===== src/rtl/chip_prog_receiver.sv =====
// chip_prog_receiver: chip-side serial gain programming receiver.
// Ports: i_mainclk/i_reset, i_sclk/i_sdin (async serial in), o_gainA1, o_ready, o_busy, o_frame_err.
module chip_prog_receiver #(
  parameter int                 NBITS        = 5,
  parameter int                 HDRBITS      = 2,
  parameter logic [HDRBITS-1:0] HEADER       = 2'b00,
  parameter int                 TIMEOUT      = 64,
  parameter int                 DEFAULT_GAIN = 0
) (
  input  logic                       i_mainclk,
  input  logic                       i_reset,
  input  logic                       i_sclk,
  input  logic                       i_sdin,
  output logic [NBITS-HDRBITS-1:0]   o_gainA1,
  output logic                       o_ready,
  output logic                       o_busy,
  output logic                       o_frame_err
);

  localparam int GW = NBITS - HDRBITS;
  localparam int TW = (TIMEOUT > 1) ? $clog2(TIMEOUT) : 1;
  localparam int BW = $clog2(NBITS + 1);

  localparam logic [TW-1:0] TMO_MAX  = TW'(TIMEOUT - 1);
  localparam logic [BW-1:0] LAST_BIT = BW'(NBITS - 1);

  localparam logic [1:0] S_IDLE = 2'd0;
  localparam logic [1:0] S_RECV = 2'd1;
  localparam logic [1:0] S_DONE = 2'd2;
  localparam logic [1:0] S_ERR  = 2'd3;

  logic [1:0]       r_state;
  logic             r_sclk_s1;
  logic             r_sclk_s2;
  logic             r_sclk_s3;
  logic             r_sdin_s1;
  logic             r_sdin_s2;
  logic [NBITS-2:0] r_shift;
  logic [BW-1:0]    r_bitcnt;
  logic [TW-1:0]    r_tmo;
  logic [GW-1:0]    r_gain;
  logic             r_ready;
  logic             r_busy;
  logic             r_err;

  logic               w_rise;
  logic               w_fall;
  logic               w_last;
  logic [NBITS-1:0]   w_word;
  logic [HDRBITS-1:0] w_hdr;

  assign w_rise = r_sclk_s2 & ~r_sclk_s3;
  assign w_fall = ~r_sclk_s2 & r_sclk_s3;
  assign w_last = (r_bitcnt == LAST_BIT);
  // Completed word includes the bit arriving this cycle.
  assign w_word = {r_shift, r_sdin_s2};
  assign w_hdr  = w_word[NBITS-1 -: HDRBITS];

  // Synchronizers reset to the sclk idle level so reset never fakes an edge.
  always_ff @(posedge i_mainclk) begin
    if (i_reset) begin
      r_sclk_s1 <= 1'b1;
      r_sclk_s2 <= 1'b1;
      r_sclk_s3 <= 1'b1;
      r_sdin_s1 <= 1'b1;
      r_sdin_s2 <= 1'b1;
    end else begin
      r_sclk_s1 <= i_sclk;
      r_sclk_s2 <= r_sclk_s1;
      r_sclk_s3 <= r_sclk_s2;
      r_sdin_s1 <= i_sdin;
      r_sdin_s2 <= r_sdin_s1;
    end
  end

  always_ff @(posedge i_mainclk) begin
    if (i_reset) begin
      r_state  <= S_IDLE;
      r_shift  <= '0;
      r_bitcnt <= '0;
      r_tmo    <= '0;
      r_gain   <= GW'(DEFAULT_GAIN);
      r_ready  <= 1'b0;
      r_busy   <= 1'b0;
      r_err    <= 1'b0;
    end else begin
      case (r_state)
        S_IDLE: begin
          if (w_fall) begin
            r_state  <= S_RECV;
            r_bitcnt <= '0;
            r_tmo    <= '0;
            r_busy   <= 1'b1;
          end
        end
        S_RECV: begin
          if (w_rise) begin
            r_shift  <= w_word[NBITS-2:0];
            r_bitcnt <= r_bitcnt + 1'b1;
            r_tmo    <= '0;
            if (w_last) begin
              r_busy <= 1'b0;
              if (w_hdr == HEADER) begin
                r_state <= S_DONE;
                r_gain  <= w_word[GW-1:0];
                r_ready <= 1'b1;
                r_err   <= 1'b0;
              end else begin
                r_state <= S_ERR;
                r_err   <= 1'b1;
              end
            end
          end else if (r_tmo == TMO_MAX) begin
            r_state <= S_ERR;
            r_err   <= 1'b1;
            r_busy  <= 1'b0;
          end else begin
            r_tmo <= r_tmo + 1'b1;
          end
        end
        S_DONE: begin
          // Reprogram: gain keeps its old value until the new frame lands.
          if (w_fall) begin
            r_state  <= S_RECV;
            r_ready  <= 1'b0;
            r_bitcnt <= '0;
            r_tmo    <= '0;
            r_busy   <= 1'b1;
          end
        end
        S_ERR: begin
          if (w_fall) begin
            r_state  <= S_RECV;
            r_err    <= 1'b0;
            r_bitcnt <= '0;
            r_tmo    <= '0;
            r_busy   <= 1'b1;
          end
        end
        default: begin
          r_state <= S_IDLE;
        end
      endcase
    end
  end

  assign o_gainA1    = r_gain;
  assign o_ready     = r_ready;
  assign o_busy      = r_busy;
  assign o_frame_err = r_err;

endmodule

===== config.mk =====
export PLATFORM = asap7
export DESIGN_NAME = chip_prog_receiver
export DESIGN_NICKNAME = d
export VERILOG_FILES = /design/src/rtl/chip_prog_receiver.sv
export SDC_FILE = /design/constraint.sdc
export NUM_CORES = 1
export LEC_CHECK = 0
export CAP_MARGIN = 30
export CORE_ASPECT_RATIO = 2
export CORE_MARGIN = 2
export CORE_UTILIZATION = 50
export CORNER = BC
export CTS_BUF_LIST = BUFx8_ASAP7_75t_R
export DETAILED_ROUTE_END_ITERATION = 16
export DONT_BUFFER_PORTS = 1
export GPL_TIMING_DRIVEN = 0
export PLACE_DENSITY = 0.7
export SLEW_MARGIN = 30
export SYNTH_ARGS = -nofsm -noshare
export SYNTH_HDL_FRONTEND = slang
export SYNTH_SLANG_ARGS = --single-unit

===== constraint.sdc =====
# times in ps, capacitances in fF
create_clock -name i_mainclk -period 200 [get_ports i_mainclk]
set_clock_uncertainty 20 [all_clocks]
set_input_delay 30 -clock i_mainclk [delete_from_list [all_inputs] [get_ports i_mainclk]]
set_output_delay 30 -clock i_mainclk [all_outputs]
set_load 2 [all_outputs]

==> metrics.md <==
| Metric | Value |
|---|---|
| Status | finished with violations |
| Failing checks | negative setup slack |
| Vias in the first global route | between 1000 and 1500 |
| Worst Path Arrival | about 210 ps |
| P&R area growth vs syn | 23.36% |
| Pre-CTS setup slack | -18.36 ps |
| Dpl hpwl | between 150 and 200 um |
| Slew Limit Headroom | between 80% and 90% |
| Vias per cell | 5.516 |
| Yosys Warn Count | 1 |
| Pwr dens | 19640 nW/um^2 |
| Worst min-delay path class | in -> reg |
| DR top layer | M5 |
| Synthesized instance count | ~130 |
| MaxCap Viol Count | 0 |
| Initial Util | between 50% and 60% |
| Die W | between 8 and 9 um |
| Num ports | 10 |
| VDD IR max | slightly above 7 mV |
| M4 routed WL | 24 um |
| Netlist cell types | 25 |
| Part of the Yosys area used for sequential elements | around 44% |
| DR WL M3 | 150 um |
| Drt wl/cell | 1.347 um |
| Final Hold Fails | 0 |
| Die Area | 100.0 sq um |
| Site row count | 30 |
| Clock Latency Late Sink | about 36 ps |
| Root Buffer | BUFx8 |
| Reg area | between 7 and 8 sq um |
| Hold depth | 3 |
| Worst setup SP type | flop |
| Largest buffer count on any clock path | 2 |
| Crit. End Element | flop |
| Tightest Pin Transition | 38.68 ps |
| TritonCTS Buffers | 3 |
| Worst reg2reg path depth | 5 |
| Mean Syn Cell Area | 0.1310 sq um |
| Worst Hold End | r_sclk_s1 |
| Pins over their slew limit | 0 |
| Antenna cells | 0 |
| First-pass DRT Iterations | 2 |
| GR Overflow Total | 0 |
| Fin crit period | about 200 ps |
| Vias | 1175 |
| Detail Route Antenna Nets | 0 |
| Clk sinks | 26 |
| M2 WL | 105 um |
| Unrepaired setup endpoints after global routing | yes |
| Worst setup margin | -2.132 ps |
| # setup viols final | 1 |
| GP Congestion | approximately 0.51 |
| Synthesized area | around 17 sq um |
| Flops & latches, synth | 26 |
| Pin count of the biggest net entering global routing | 16 |
| Largest fanout on the critical path | 5 |
| Fillcell total | approximately 170 |
| Proportion of layout cells with a drive suffix above 1 | 43.79% |
| First-pass GRT wire length | around 480 um |
| Worst setup path class | reg -> reg |
| TritonCTS clock tree | built |
| Leakage | roughly 14 nW |
| Multi-input gate area | 8.325 sq um |
| Final WL | 287 um |
| GRT Util Overall | between 3 and 4% |
| Layout Nets | approximately 160 |
| H-tree levels | 1 |
| Hold wc startpoint | i_reset |
| Worst r2r src | r_tmo[2] |
| Critical Path RT | 208 ps |
| Max Fclk | roughly 5 GHz |
| Worst R2R Setup Slack | -2 ps |
| DRC | 0 |
| Initial drt markers | 43 |
| Reg2Reg Capture Point | o_frame_err |
| Height of the die | approximately 12 um |
| Core footprint | roughly 33 sq um |
| Reg clk slew, reported paths | 16 ps |
| Crit share post-route | 101.1% |
| Input/output buffers | 0 |
| Core occupancy in the finished layout | approximately 65% |
| Hold Slack | about 3.4 ps |
| Syn nets | around 140 |
-- state kept, by name, indices dropped and copies added, names as in the netlist, 2 cells and up --
name,cells
o_gainA1,3
r_tmo,6
r_bitcnt,3
r_state,2
r_shift,4
-- report_power, final --
part           internal, mW  switching [mW]  total (mW)  leakage [nW]
clock                0.0710          0.0646       0.136         0.506
combinational        0.0324          0.0366      0.0690          8.93
sequential            0.206         0.00487       0.211          4.21
total                 0.310           0.106       0.416          13.6
-- cells in the mapped netlist --
library cell / instances / area [sq um]
AOI211x1: 1 / 0.1750
AND5x1: 1 / 0.1166
OAI21x1: 4 / 0.4666
OR3x1: 6 / 0.5249
OA21x2: 8 / 0.8165
OR4x1: 3 / 0.3062
DFFHQNx1: 26 / 7.582
INVx2: 1 / 0.05832
NOR2x1: 2 / 0.1750
AND4x1: 2 / 0.2041
AOI21x1: 4 / 0.4666
INVx1: 19 / 0.8311
OR3x2: 1 / 0.1021
AOI221x1: 1 / 0.2041
OA211x2: 15 / 1.750
AND2x2: 3 / 0.2624
AOI22x1: 1 / 0.1458
BUFx4f: 1 / 0.1166
BUFx6f: 1 / 0.1458
AO221x1: 1 / 0.1458
NAND2x1: 16 / 1.400
AO21x1: 3 / 0.2624
BUFx2: 4 / 0.2916
AND3x1: 2 / 0.1750
OR2x2: 5 / 0.4374
-- cells in the final DEF, fill, tap and decap left out, drive strengths merged --
cell	n
OR2	5
AND5	1
OA21	8
AO21	3
OA211	15
NAND2	16
AOI211	1
DFFHQN	26
OR3	7
AND3	2
OAI21	4
OR4	3
AOI221	1
NOR2	2
BUF	27
AO221	1
AOI22	1
INV	21
AND2	3
AOI21	4
AND4	2
-- kinds of logic after synthesis --
group	after synthesis	share of synthesized area (%)
AOI/OAI and AO/OA	38	25.83
buffers and inverters	26	8.411
DFF	26	44.18
and+or+nand+nor	41	21.58
-- worst max path at each step --
stage / endpoint / from / depth (start not counted) / slack (ps)
after CTS: o_frame_err / r_tmo[2] / 6 / -3
after detailed placement: o_frame_err / r_tmo[0] / 6 / -18
final: o_frame_err / r_tmo[2] / 5 / -2
after floorplan: o_frame_err / r_tmo[0] / 6 / -11
after global placement: o_frame_err / r_tmo[0] / 6 / -20
after global routing: o_frame_err / r_tmo[2] / 5 / -5
-- per-stage QoR --
stage | instances | TNS, ps | cell area, sq um | total power, mW
after floorplan | 131 | -15.35 | 17.35 | 0.2711
after global placement | 191 | -49.36 | 19.10 | 0.2764
after detailed placement | 191 | -47.70 | 19.10 | 0.2764
after CTS | 209 | -2.898 | 20.83 | 0.4149
after global routing | 213 | -5.460 | 21.17 | 0.4248
final | 213 | -2.132 | 21.17 | 0.4158
-- layout make-up --
cell class / count / area share (%)
clock buffers: 3 / 2.479
multi-input cells: 79 / 39.32
well taps: 60 / 8.264
clock inverters: 1 / 0.3444
flip-flops and latches: 26 / 36.02
plain buffers: 5 / 2.066
inverters: 20 / 4.270
repair buffers: 19 / 7.231
-- per-layer routing --
metal,vias up,GRT usage (%)
M3,37,7.465
M2,639,7.039
M7,-,0
M4,8,1.583
M5,0,1.572
M1,491,-
M6,0,0
-- what timing repair did --
item | 4_1_cts | 5_1_grt
hold buffers | 8 | 1
endpoints found under the setup margin | 4 | 5
pin swaps | 3 | 5
gates resized for setup | 2 | 4
hold endpoints to repair | 7 | 1
setup buffers | 6 | 4
-- critical path: stages, from the launching register on --
cell      delay (ps)
DFFHQNx1          45
OR4x1             33
OR3x2             26
AO221x2           30
OR4x1             30
AOI21x1            8
(Power assumes the default switching activity.)
